## src/rtl/ifid_decode_reg.sv

```systemverilog
// ---------------------------------------------------------------------------
// ifid_decode_reg
//   IF/ID pipeline stage. Fetched {pc, instr} beats are registered behind a
//   valid/ready handshake. A main register drives the outputs and a skid
//   register absorbs the single beat that can arrive while the main register
//   is stalled, so in_ready is a pure register output.
//   The main instruction is split into MIPS fields and an extension-mode
//   code is decoded for the downstream 16->32 immediate extender.
//
// Ports
//   clk, rst_n          : clock (rising edge), synchronous active-low reset
//   in_valid/in_ready   : upstream handshake
//   in_pc, in_instr     : fetched beat
//   flush               : drop every held beat (taken branch/jump)
//   out_valid/out_ready : downstream handshake
//   out_pc, out_instr   : registered beat
//   out_op .. out_funct : MIPS field slices of out_instr
//   out_imm16           : instr[15:0] for the extender
//   out_ext_sel         : 00 sign, 01 zero, 10 upper (imm<<16)
// ---------------------------------------------------------------------------
module ifid_decode_reg #(
    parameter int PC_W    = 32,
    parameter int INSTR_W = 32
) (
    input  logic               clk,
    input  logic               rst_n,
    input  logic               in_valid,
    output logic               in_ready,
    input  logic [PC_W-1:0]    in_pc,
    input  logic [INSTR_W-1:0] in_instr,
    input  logic               flush,
    output logic               out_valid,
    input  logic               out_ready,
    output logic [PC_W-1:0]    out_pc,
    output logic [INSTR_W-1:0] out_instr,
    output logic [5:0]         out_op,
    output logic [4:0]         out_rs,
    output logic [4:0]         out_rt,
    output logic [4:0]         out_rd,
    output logic [4:0]         out_shamt,
    output logic [5:0]         out_funct,
    output logic [15:0]        out_imm16,
    output logic [1:0]         out_ext_sel
);

    localparam logic [5:0] OP_ANDI = 6'h0C;
    localparam logic [5:0] OP_ORI  = 6'h0D;
    localparam logic [5:0] OP_XORI = 6'h0E;
    localparam logic [5:0] OP_LUI  = 6'h0F;

    localparam logic [1:0] EXT_SIGN  = 2'b00;
    localparam logic [1:0] EXT_ZERO  = 2'b01;
    localparam logic [1:0] EXT_UPPER = 2'b10;

    logic               main_valid_reg;
    logic [PC_W-1:0]    main_pc_reg;
    logic [INSTR_W-1:0] main_instr_reg;
    logic               skid_valid_reg;
    logic [PC_W-1:0]    skid_pc_reg;
    logic [INSTR_W-1:0] skid_instr_reg;

    logic accept;
    logic emit;

    // in_ready depends only on the skid register, never on out_ready.
    assign in_ready  = !skid_valid_reg;
    assign out_valid = main_valid_reg;
    assign accept    = in_valid && in_ready;
    assign emit      = main_valid_reg && out_ready;

    always_ff @(posedge clk) begin
        if (!rst_n) begin
            main_valid_reg <= 1'b0;
            main_pc_reg    <= '0;
            main_instr_reg <= '0;
            skid_valid_reg <= 1'b0;
            skid_pc_reg    <= '0;
            skid_instr_reg <= '0;
        end else if (flush) begin
            // Data registers keep stale contents; only validity is cleared.
            main_valid_reg <= 1'b0;
            skid_valid_reg <= 1'b0;
        end else if (emit) begin
            if (skid_valid_reg) begin
                // Skid beat is older than anything upstream; it goes next.
                // No accept is possible here because in_ready is low.
                main_pc_reg    <= skid_pc_reg;
                main_instr_reg <= skid_instr_reg;
                skid_valid_reg <= 1'b0;
            end else if (accept) begin
                main_pc_reg    <= in_pc;
                main_instr_reg <= in_instr;
            end else begin
                main_valid_reg <= 1'b0;
            end
        end else if (accept) begin
            if (main_valid_reg) begin
                // Main is stalled: park the beat and drop in_ready.
                skid_pc_reg    <= in_pc;
                skid_instr_reg <= in_instr;
                skid_valid_reg <= 1'b1;
            end else begin
                main_pc_reg    <= in_pc;
                main_instr_reg <= in_instr;
                main_valid_reg <= 1'b1;
            end
        end
    end

    assign out_pc    = main_pc_reg;
    assign out_instr = main_instr_reg;
    assign out_op    = main_instr_reg[31:26];
    assign out_rs    = main_instr_reg[25:21];
    assign out_rt    = main_instr_reg[20:16];
    assign out_rd    = main_instr_reg[15:11];
    assign out_shamt = main_instr_reg[10:6];
    assign out_funct = main_instr_reg[5:0];
    assign out_imm16 = main_instr_reg[15:0];

    // Logical immediates are zero-extended, lui shifts up, everything else
    // (arithmetic, loads/stores, branches) sign-extends.
    always_comb begin
        out_ext_sel = EXT_SIGN;
        case (main_instr_reg[31:26])
            OP_ANDI, OP_ORI, OP_XORI: out_ext_sel = EXT_ZERO;
            OP_LUI:                   out_ext_sel = EXT_UPPER;
            default:                  out_ext_sel = EXT_SIGN;
        endcase
    end

endmodule
```

## config.mk

```make
export PLATFORM = asap7
export DESIGN_NAME = ifid_decode_reg
export DESIGN_NICKNAME = d
export VERILOG_FILES = /design/src/rtl/ifid_decode_reg.sv
export SDC_FILE = /design/constraint.sdc
export NUM_CORES = 1
export LEC_CHECK = 0
export BUFFER_PORTS_ARGS = -buffer_cell BUFx2_ASAP7_75t_R
export CORE_MARGIN = 1
export CORE_UTILIZATION = 53
export CORNER = TC
export CTS_CLUSTER_SIZE = 8
export DETAILED_ROUTE_END_ITERATION = 7
export GPL_TIMING_DRIVEN = 0
export PLACE_DENSITY = 0.81
export SETUP_SLACK_MARGIN = 20.0
export SYNTH_ARGS = -nofsm -noshare
export SYNTH_HDL_FRONTEND = slang
export SYNTH_SLANG_ARGS = --single-unit
```

## constraint.sdc

```tcl
# times in ps, capacitances in fF
create_clock -name clk -period 260 [get_ports clk]
set_input_delay 26 -clock clk [delete_from_list [all_inputs] [get_ports clk]]
set_output_delay 26 -clock clk [all_outputs]
set_load 2 [all_outputs]
```

==> flow_summary.rst, run 1 <==
.. list-table::
   :header-rows: 1

   * - Metric
     - Value
   * - H-Tree Level Count
     - 4
   * - Part of the total power dissipated in sequential elements
     - 44.4%
   * - Status
     - finished with violations
   * - Netlist area before placement
     - 82.7 um^2
   * - Lkg Pwr
     - 141 nW
   * - Total count of hold-check failures in the final report
     - 0
   * - Count of unique library cells instantiated by Yosys
     - 21
   * - Pwr/cell area
     - 11500 nW/um^2
   * - Total net switching power
     - 327 uW
   * - CTS root buf
     - BUFx4
   * - Core region area
     - 151 um^2
   * - Sum of internal, switching and leakage power
     - 1.43 mW
   * - Top library cells by usage in the layout, fill and taps aside
     - BUFx2, DFFHQNx1, NAND2x1, INVx1, OR2x2
   * - Overall track demand over capacity in global routing
     - 12.5%
   * - Vertical extent of the die
     - 14.5 um
   * - Average footprint of a synthesized cell
     - 0.131 um^2
   * - Remaining routing DRC violations
     - 0
   * - Post-route cell area
     - 124 um^2
   * - CP Capture Type
     - flop
   * - Max-slew headroom at the worst pin
     - 81.0%
   * - Number of maximum-capacitance violations
     - 0
   * - Sequential-to-total area share from yosys stat
     - 45.8%
   * - Max Clock Skew
     - 4.29 ps
   * - DP Area
     - 98.8 um^2
   * - Via total after detailed routing
     - 7286
   * - Post-layout min period
     - 263 ps
   * - Family with the most delay on the worst path
     - compound AO/OA/AOI/OAI gates
   * - Maximum vdd ir drop
     - 4570 uV
   * - Most area-consuming cells after synthesis
     - DFFHQNx1, NAND2x1, AO32x1
   * - Antenna fix cells
     - 0
   * - Fraction of power consumed by combinational cells
     - 15.0%
   * - Flip-flop and latch count after synthesis
     - 130
   * - Initial Util
     - 54.8%
   * - Post-Syn Instances
     - 631
   * - Share of layout cells above drive strength 1
     - 66.0%
   * - Final net count
     - 1069
   * - Worst slack on hold paths
     - 6.69 ps
   * - Ports
     - 185
   * - CP required
     - 328 ps
   * - Clock tree from TritonCTS
     - done
   * - Final routed wire length divided by cell count
     - 2.04 um
   * - Crit-path slowest cell
     - DFFHQNx1
   * - Critical path fanouts, max
     - 10
   * - Largest net degree at the start of global routing
     - 17
   * - Final HPWL DP
     - 1350 um
   * - Post-DRT Antenna Nets
     - 0
   * - Final Slew Violations
     - 0
   * - Count of placed standard cells in the final layout, fillers left out
     - 1101
   * - Data arrival at the endpoint of the critical path
     - 331 ps
   * - Placer's final routability congestion estimate
     - 0.544
   * - Switching part of the total
     - 22.9%
   * - Total iterations of the first detailed-routing run
     - 4
   * - Maximum cell stage delay along the critical path
     - 58 ps
   * - Area fraction of the dominant cell type after synthesis
     - 45.8%
   * - Avg Vias per Cell
     - 6.62
   * - Crit path buffers/inverters
     - 2
   * - DRT iter0 DRCs
     - 163
   * - Hold Path Class
     - primary input to flop
   * - Kind of critical path
     - flop to flop
   * - Syn. warnings
     - 1
   * - Cell Int Power
     - 1.10 mW
   * - Cell-by-cell listing of the critical path
     - BUFx3 > OR2x2 > AO221x2 > NOR2x2 > BUFx6f > AO32x1
   * - Setup crit start kind
     - flop
   * - Synth Net Count
     - 700
   * - Smallest setup slack after layout
     - -3.06 ps
   * - Clock edge transition at the registers on the reported setup and hold paths
     - 15 ps
   * - # clock sinks
     - 130
   * - Failing checks
     - negative setup slack
   * - Remaining global-route overflow
     - 0
   * - Global-route wire length before repair
     - 3380 um
   * - Number of global-route vias before repair
     - 7157
   * - Max Clock Freq
     - 3800 MHz
   * - Number of buffers between clock root and the deepest sink
     - 2
   * - Slew at the pin with the worst max-slew slack
     - 60.8 ps
   * - Clock buffer count from CTS
     - 17
   * - Part of the power in the clock network
     - 40.6%
   * - Buffers on Ports
     - 184
   * - Accumulated negative setup slack
     - -32.5 ps
   * - Horiz. Die Dim
     - 14.5 um
   * - Clock Latency Late Sink
     - 82 ps
   * - Total wire length after detailed routing
     - 2250 um
   * - Most common cell after layout, fill and taps aside
     - BUFx2
   * - P&R area growth vs syn
     - 50.1%
   * - Crit share post-route
     - 101%
   * - FP Rows
     - 45
   * - Unrepaired setup endpoints after global routing
     - yes
   * - Die area
     - 210 um^2
   * - Final-report setup violation count
     - 26
   * - Number of cells in the design after placement
     - 905
   * - Library cell occupying the most area in the post-synthesis netlist
     - DFFHQNx1
==> power by group through the flow <==
stage	registers [mW]	logic (mW)	clock network, mW
finish	0.633	0.213	0.579
global route	0.633	0.222	0.602
CTS	0.632	0.201	0.579
detailed placement	0.649	0.155	0
global placement	0.648	0.153	0
floorplan	0.648	0.0944	0
==> per-stage QoR <==
step | util [%] | worst slack (ps)
global route | 82.3 | -7.88
CTS | 78.9 | 2.65
global placement | 65.5 | 10.2
floorplan | - | 12.0
finish | 82.3 | -3.06
detailed placement | 65.5 | 5.87
==> synthesized netlist by cell type <==
master    count
OA211x2      64
NOR2x2        1
BUFx2        55
OA21x2        1
OR5x1         1
OR2x2        65
INVx1        70
NAND2x1     130
AO221x1       1
BUFx3        25
INVx3         1
AOI211x1      1
AND2x4        1
NAND3x1       1
BUFx6f       10
AND3x2        1
AO21x1        2
BUFx4f        5
DFFHQNx1    130
AND4x1        2
AO32x1       64
==> worst register-to-register path, stage by stage, from the launching register on <==
cell and delay, ps:
DFFHQNx1 58, BUFx3 27, OR2x2 23, AO221x2 47
NOR2x2 34, BUFx6f 31, AO32x1 28
==> path summary, 6_finish.rpt <==
check	start	end	slack (ps)	cells past startpoint
worst max register to register	skid_valid_reg	out_instr[8]	-3	6
worst max-delay path	skid_valid_reg	out_instr[8]	-3	6
worst min register to register	out_pc[27]	out_pc[27]	64	2
worst min-delay path	in_pc[10]	out_pc[10]	7	4
==> per-layer routing <==
layer | wire [um] | up-vias | GRT usage, % | part of all wire (%)
M7 | 0 | - | 0 | 0
M6 | 0 | 0 | 0 | 0
M5 | 90 | 0 | 4.34 | 4.0
M4 | 275 | 108 | 4.41 | 12
M3 | 1150 | 570 | 26.2 | 51
M2 | 732 | 3795 | 25.5 | 33
M1 | - | 2813 | - | -
==> repair_timing <==
action	4_1_cts	5_1_grt
endpoints found under the hold margin	130	0
setup buffers	6	4
pin swaps	33	35
cloned	14	6
resized for setup	81	81
endpoints found under the setup margin	122	135
hold buffers	136	0
==> final cells by class <==
type	count	area [um^2]
Buffer	95	10.6
Fill cell	589	26.7
Clock inverter	3	0.219
Clock buffer	27	4.58
Tap cell	90	2.62
Sequential cell	130	37.9
Inverter	71	3.16
Multi-Input combinational cell	337	37.0
Timing Repair Buffer	348	28.1
==> cell families (layout without fill, tap and decap cells) <==
| logic type | after synthesis | in the layout | share of synthesized area, % |
|---|---|---|---|
| AND/OR/NAND/NOR | 202 | 204 | 21.7 |
| buffers and inverters | 166 | 544 | 13.7 |
| AO/OA/AOI/OAI | 133 | 133 | 18.8 |
| flip-flops | 130 | 130 | 45.8 |
Power figures use the tool's default switching activity.
==> run 2: changes to the inputs <==
--- a/config.mk
+++ b/config.mk
@@ -14,6 +14,7 @@
 export GPL_TIMING_DRIVEN = 0
 export PLACE_DENSITY = 0.81
 export SETUP_SLACK_MARGIN = 20.0
+export SKIP_LAST_GASP = 1
 export SYNTH_ARGS = -nofsm -noshare
 export SYNTH_HDL_FRONTEND = slang
 export SYNTH_SLANG_ARGS = --single-unit
==> run 2 against run 1 <==
- the run still ends with negative setup slack unresolved
- critical path depth unchanged
- power is essentially flat
- clock power is essentially flat
- fmax grew 0.70%
- first-iteration DRC count decreased by 1.2%
- register-to-register slack better by 2 ps
- global-route usage unchanged
- via count about the same
- sequential share of layout area rose by 0.10 points
- core utilization is 0.28 points lower
- die area unchanged
- critical endpoint is now out_pc[4]
- critical path type unchanged
- design area fell by 0.34%
- highest routed layer unchanged
==> flow_summary.rst, run 2 (synthesis gave the netlist of run 1 again) <==
.. list-table::
   :header-rows: 1

   * - Metric
     - Value
   * - Initial Util
     - 54.8%
   * - Slew at the pin with the worst max-slew slack
     - 61.2 ps
   * - Lkg Pwr
     - 141 nW
   * - Count of cells along the worst register-to-register path
     - 6
   * - Remaining routing DRC violations
     - 0
   * - Share of layout cells above drive strength 1
     - 65.3%
   * - Maximum vdd ir drop
     - 4560 uV
   * - Max-slew headroom at the worst pin
     - 80.9%
   * - Number of global-route vias before repair
     - 7157
   * - Unrepaired setup endpoints after global routing
     - yes
   * - P&R area growth vs syn
     - 49.6%
   * - CP required
     - 328 ps
   * - CP Capture Type
     - flop
   * - Post-layout util
     - 82.0%
   * - Crit share post-route
     - 100%
   * - FP Rows
     - 45
   * - Data arrival at the endpoint of the critical path
     - 330 ps
   * - Avg Vias per Cell
     - 6.62
   * - Antenna fix cells
     - 0
   * - Critical path fanouts, max
     - 10
   * - Setup crit start kind
     - flop
   * - # clock sinks
     - 130
   * - Total iterations of the first detailed-routing run
     - 4
   * - Vertical extent of the die
     - 14.5 um
   * - Total count of hold-check failures in the final report
     - 0
   * - Pwr/cell area
     - 11500 nW/um^2
   * - Hold Path Class
     - primary input to flop
   * - Clock tree from TritonCTS
     - done
   * - Clock buffer count from CTS
     - 17
   * - H-Tree Level Count
     - 4
   * - Via total after detailed routing
     - 7285
   * - Smallest setup slack after layout
     - -1.22 ps
   * - Largest net degree at the start of global routing
     - 17
   * - Clock Latency Late Sink
     - 83 ps
   * - Post-DRT Antenna Nets
     - 0
   * - Horiz. Die Dim
     - 14.5 um
   * - Detailed-routed wire length on M3
     - 1150 um
   * - Hold Path Depth
     - 4
   * - Remaining global-route overflow
     - 0
   * - Placer's final routability congestion estimate
     - 0.544
   * - Failing checks
     - negative setup slack
   * - Total wire length after detailed routing
     - 2240 um
   * - Final routed wire length divided by cell count
     - 2.04 um
   * - Ports
     - 185
   * - Overall track demand over capacity in global routing
     - 12.5%
   * - Number of maximum-capacitance violations
     - 0
   * - Top routing layer used
     - M5
   * - Global-route wire length before repair
     - 3380 um
   * - Core region area
     - 151 um^2
   * - Final net count
     - 1069
   * - Max Clock Skew
     - 4.40 ps
   * - CTS root buf
     - BUFx4
   * - Final Slew Violations
     - 0
   * - Status
     - finished with violations
   * - Buffers on Ports
     - 184
   * - Kind of critical path
     - flop to flop
   * - Number of buffers between clock root and the deepest sink
     - 2
   * - Wl on M2
     - 748 um
   * - Die area
     - 210 um^2
   * - Final HPWL DP
     - 1350 um
   * - Accumulated negative setup slack
     - -4.73 ps
   * - DRT iter0 DRCs
     - 161
   * - Clock edge transition at the registers on the reported setup and hold paths
     - 14 ps
   * - Detailed-routed wire length on M4
     - 254 um
   * - Top library cells by usage in the layout, fill and taps aside
     - BUFx2, DFFHQNx1, NAND2x1, INVx1, OR2x2
   * - Max Clock Freq
     - 3830 MHz
   * - Most common cell after layout, fill and taps aside
     - BUFx2
   * - Final-report setup violation count
     - 8
   * - Post-layout min period
     - 261 ps
## run 2: cell types whose count changed in the layout (fill, tap and decap cells not counted)
cell	delta
BUFx3	-1
NAND2x2	-7
NAND2x1	+7
BUFx2	+1
## run 2: layout make-up
type                       count  area (um^2)
multi-input combinational    337         36.6
inverter                      71         3.16
clock buffer                  27         4.58
fill                         598         27.1
tap                           90         2.62
buffer                        95         10.6
timing repair buffer         348         28.1
sequential                   130         37.9
clock inverter                 3        0.219
## run 2: final timing paths
kind,endpoint,start,slack (ps)
worst max-delay path,out_pc[4],skid_valid_reg,-1
worst min-delay path,out_instr[25],in_instr[25],7
worst max register to register,out_pc[4],skid_valid_reg,-1
worst min register to register,out_pc[5],out_pc[5],64
## run 2: critical path: stages, from the launching register on
cell      delay [ps]
DFFHQNx1          58
BUFx3             27
OR2x2             23
AO221x2           47
NOR2x2            33
BUFx6f            30
AO32x1            27
## run 2: where the power goes
part | switching (mW) | internal, mW
logic | 0.0903 | 0.122
registers | 0.00964 | 0.623
clock network | 0.227 | 0.353
## run 2: metrics by stage
step / power, mW / setup WS [ps] / instances / hold slack [ps] / cell area (um^2)
detailed placement: 0.804 / 5.87 / 905 / 46.9 / 98.8
global placement: 0.802 / 10.2 / 905 / 45.3 / 98.8
CTS: 1.41 / 2.65 / 1091 / 5.13 / 119
finish: 1.43 / -1.22 / 1101 / 6.71 / 124
floorplan: 0.742 / 12.0 / 631 / 22.5 / 82.7
global route: 1.45 / -7.88 / 1101 / 2.93 / 124
## run 2: per-layer routing
layer | vias up | GRT usage, %
M1 | 2813 | -
M2 | 3816 | 25.5
M3 | 542 | 26.2
M4 | 114 | 4.41
M5 | 0 | 4.34
M6 | 0 | 0
M7 | - | 0
## run 2: repair_timing
item	CTS	global route
hold buffers	136	0
endpoints found under the hold margin	130	0
resized for setup	81	73
gates cloned	14	6
setup endpoints to repair	122	135
pin swaps	33	35
setup buffers	6	4
==> run 3: changes to the inputs <==
--- a/config.mk
+++ b/config.mk
@@ -12,9 +12,10 @@
 export CTS_CLUSTER_SIZE = 8
 export DETAILED_ROUTE_END_ITERATION = 7
 export GPL_TIMING_DRIVEN = 0
-export PLACE_DENSITY = 0.81
+export PLACE_DENSITY = 0.84
 export SETUP_SLACK_MARGIN = 20.0
 export SKIP_LAST_GASP = 1
 export SYNTH_ARGS = -nofsm -noshare
 export SYNTH_HDL_FRONTEND = slang
 export SYNTH_SLANG_ARGS = --single-unit
+export TNS_END_PERCENT = 50
==> run 3 against run 2 <==
- the run now ends clean
- worst setup slack better by 2.5 ps
- clock skew up 0.070 ps
- power up 2.7%
- sequential power about the same
- fmax up 0.96%
- die area unchanged
- critical endpoint is now out_pc[31]
- largest cell class is now flip-flops and latches
- largest power group unchanged
==> flow_summary.rst, run 3 (synthesis gave the netlist of run 1 again) <==
.. list-table::
   :header-rows: 1

   * - Metric
     - Value
   * - Most common cell after layout, fill and taps aside
     - BUFx2
   * - Smallest setup slack after layout
     - 1.26 ps
   * - Avg Vias per Cell
     - 6.57
   * - Max Clock Freq
     - 3860 MHz
   * - Family with the most delay on the worst path
     - compound AO/OA/AOI/OAI gates
   * - CP Capture Type
     - flop
   * - Total count of hold-check failures in the final report
     - 0
   * - Antenna fix cells
     - 0
   * - Placer's final routability congestion estimate
     - 0.558
   * - Launching point of the worst reg2reg path
     - skid_valid_reg
   * - Maximum vdd ir drop
     - 4810 uV
   * - DRT iter0 DRCs
     - 201
   * - Hold worst-path end
     - out_pc[20]
   * - Data arrival at the endpoint of the critical path
     - 334 ps
   * - Clock tree from TritonCTS
     - done
   * - Core region area
     - 151 um^2
   * - H-Tree Level Count
     - 4
   * - Overall track demand over capacity in global routing
     - 11.9%
   * - Share of layout cells above drive strength 1
     - 61.3%
   * - Setup crit start kind
     - flop
   * - Reg-to-reg endpoint
     - out_pc[31]
   * - CP required
     - 335 ps
   * - # clock sinks
     - 130
   * - Ports
     - 185
   * - Startpoint of the worst hold path
     - in_pc[20]
   * - Remaining global-route overflow
     - 0
   * - Number of buffers between clock root and the deepest sink
     - 2
   * - Worst reg-to-reg setup slack
     - 1 ps
   * - CTS root buf
     - BUFx4
   * - Top routing layer used
     - M5
   * - Detailed-routed wire length on M3
     - 1050 um
   * - Post-DRT Antenna Nets
     - 0
   * - Count of cells along the worst register-to-register path
     - 6
   * - Number of inserted filler cells in the final layout
     - 641
   * - Total iterations of the first detailed-routing run
     - 6
   * - Largest net degree at the start of global routing
     - 17
   * - Post-Place Worst Slack
     - 6.34 ps
   * - Clock Latency Late Sink
     - 82 ps
   * - Crit share post-route
     - 99.5%
   * - Pwr/cell area
     - 12200 nW/um^2
   * - Vertical extent of the die
     - 14.5 um
   * - Horiz. Die Dim
     - 14.5 um
   * - Critical path fanouts, max
     - 9
   * - Cell-by-cell listing of the critical path
     - BUFx3 > OR2x2 > AO221x2 > AND2x6 > BUFx2 > AO32x1
   * - Maximum cell stage delay along the critical path
     - 59 ps
   * - Status
     - completed
   * - Lkg Pwr
     - 131 nW
   * - Final Slew Violations
     - 0
   * - Max Clock Skew
     - 4.47 ps
   * - Slew at the pin with the worst max-slew slack
     - 60.2 ps
   * - Die area
     - 210 um^2
   * - Max-slew headroom at the worst pin
     - 81.2%
   * - Crit path buffers/inverters
     - 2
   * - Number of maximum-capacitance violations
     - 0
   * - Total wire length after detailed routing
     - 2100 um
   * - Detailed-routed wire length on M4
     - 244 um
   * - Global-route wire length before repair
     - 3240 um
   * - Unrepaired setup endpoints after global routing
     - yes
   * - Post-layout min period
     - 259 ps
   * - Sum of internal, switching and leakage power
     - 1.46 mW
   * - Final routed wire length divided by cell count
     - 1.92 um
   * - FP Rows
     - 45
   * - Kind of critical path
     - flop to flop
   * - Buffers on Ports
     - 184
   * - Wl on M2
     - 720 um
   * - Final net count
     - 1066
   * - Final HPWL DP
     - 1330 um
   * - Via total after detailed routing
     - 7219
   * - Hold Path Depth
     - 4
   * - Crit-path slowest cell
     - DFFHQNx1
   * - Clock edge transition at the registers on the reported setup and hold paths
     - 14 ps
   * - P&R area growth vs syn
     - 44.7%
   * - Clock buffer count from CTS
     - 17
   * - Initial Util
     - 54.8%
   * - Top library cells by usage in the layout, fill and taps aside
     - BUFx2, DFFHQNx1, NAND2x1, INVx1, OR2x2
   * - Number of global-route vias before repair
     - 6910
   * - Final-report setup violation count
     - 0
   * - Remaining routing DRC violations
     - 0
   * - Hold Path Class
     - primary input to flop
[run 3: per-stage QoR]
stage                     TNS, ps  std cells  instance area (um^2)  util, %  hold slack, ps
after CTS                       0       1089                   118     77.9            1.16
after global routing        -69.4       1098                   120     79.3            3.80
after global placement          0        905                  98.8     65.5            45.4
after detailed placement        0        905                  98.8     65.5            47.0
after floorplan                 0        631                  82.7        -            22.5
final                           0       1098                   120     79.3            7.60
[run 3: cell type report]
cell class	instances	area, um^2	share of cell area (%)
Timing Repair Buffer	346	26.2	21.9
Multi-Input combinational cell	336	34.2	28.5
Buffer	95	10.3	8.59
Tap cell	90	2.62	2.19
Sequential cell	130	37.9	31.7
Clock buffer	30	5.32	4.45
Inverter	71	3.16	2.64
[run 3: where the power goes]
group | internal (mW) | leakage [nW] | switching, mW
sequential | 0.623 | 28.7 | 0.00861
clock | 0.406 | 7.69 | 0.223
combinational | 0.116 | 94.6 | 0.0870
[run 3: per-layer routing]
metal  up-vias  global-route usage, %
M5           0                   3.95
M3         545                   24.9
M2        3765                   24.3
M1        2806                      -
M6           0                      0
M4         103                   4.58
M7           -                      0
[run 3: worst reg2reg max path, stage by stage, from the launching register on]
cell,delay [ps]
DFFHQNx1,59
BUFx3,26
OR2x2,22
AO221x2,46
AND2x6,36
BUFx2,30
AO32x1,32
[run 3: how the worst max path moves through the flow]
stage / start / end / slack [ps] / cells past startpoint
final: skid_valid_reg / out_pc[31] / 1 / 6
after global routing: skid_valid_reg / out_pc[5] / -4 / 6
after CTS: out_instr[29] / out_ext_sel[0] / 4 / 4
after detailed placement: skid_valid_reg / skid_pc_reg[8] / 6 / 6
after global placement: skid_valid_reg / skid_pc_reg[28] / 10 / 6
after floorplan: skid_valid_reg / skid_pc_reg[22] / 12 / 6
[run 3: repair_timing]
action                                  CTS  global route
gates resized for setup                  35            42
endpoints found under the hold margin   130             1
hold buffers                            136             1
endpoints found under the setup margin  121           131
cloned                                    8             8
pin swaps                                12             9
setup buffers                            10             0
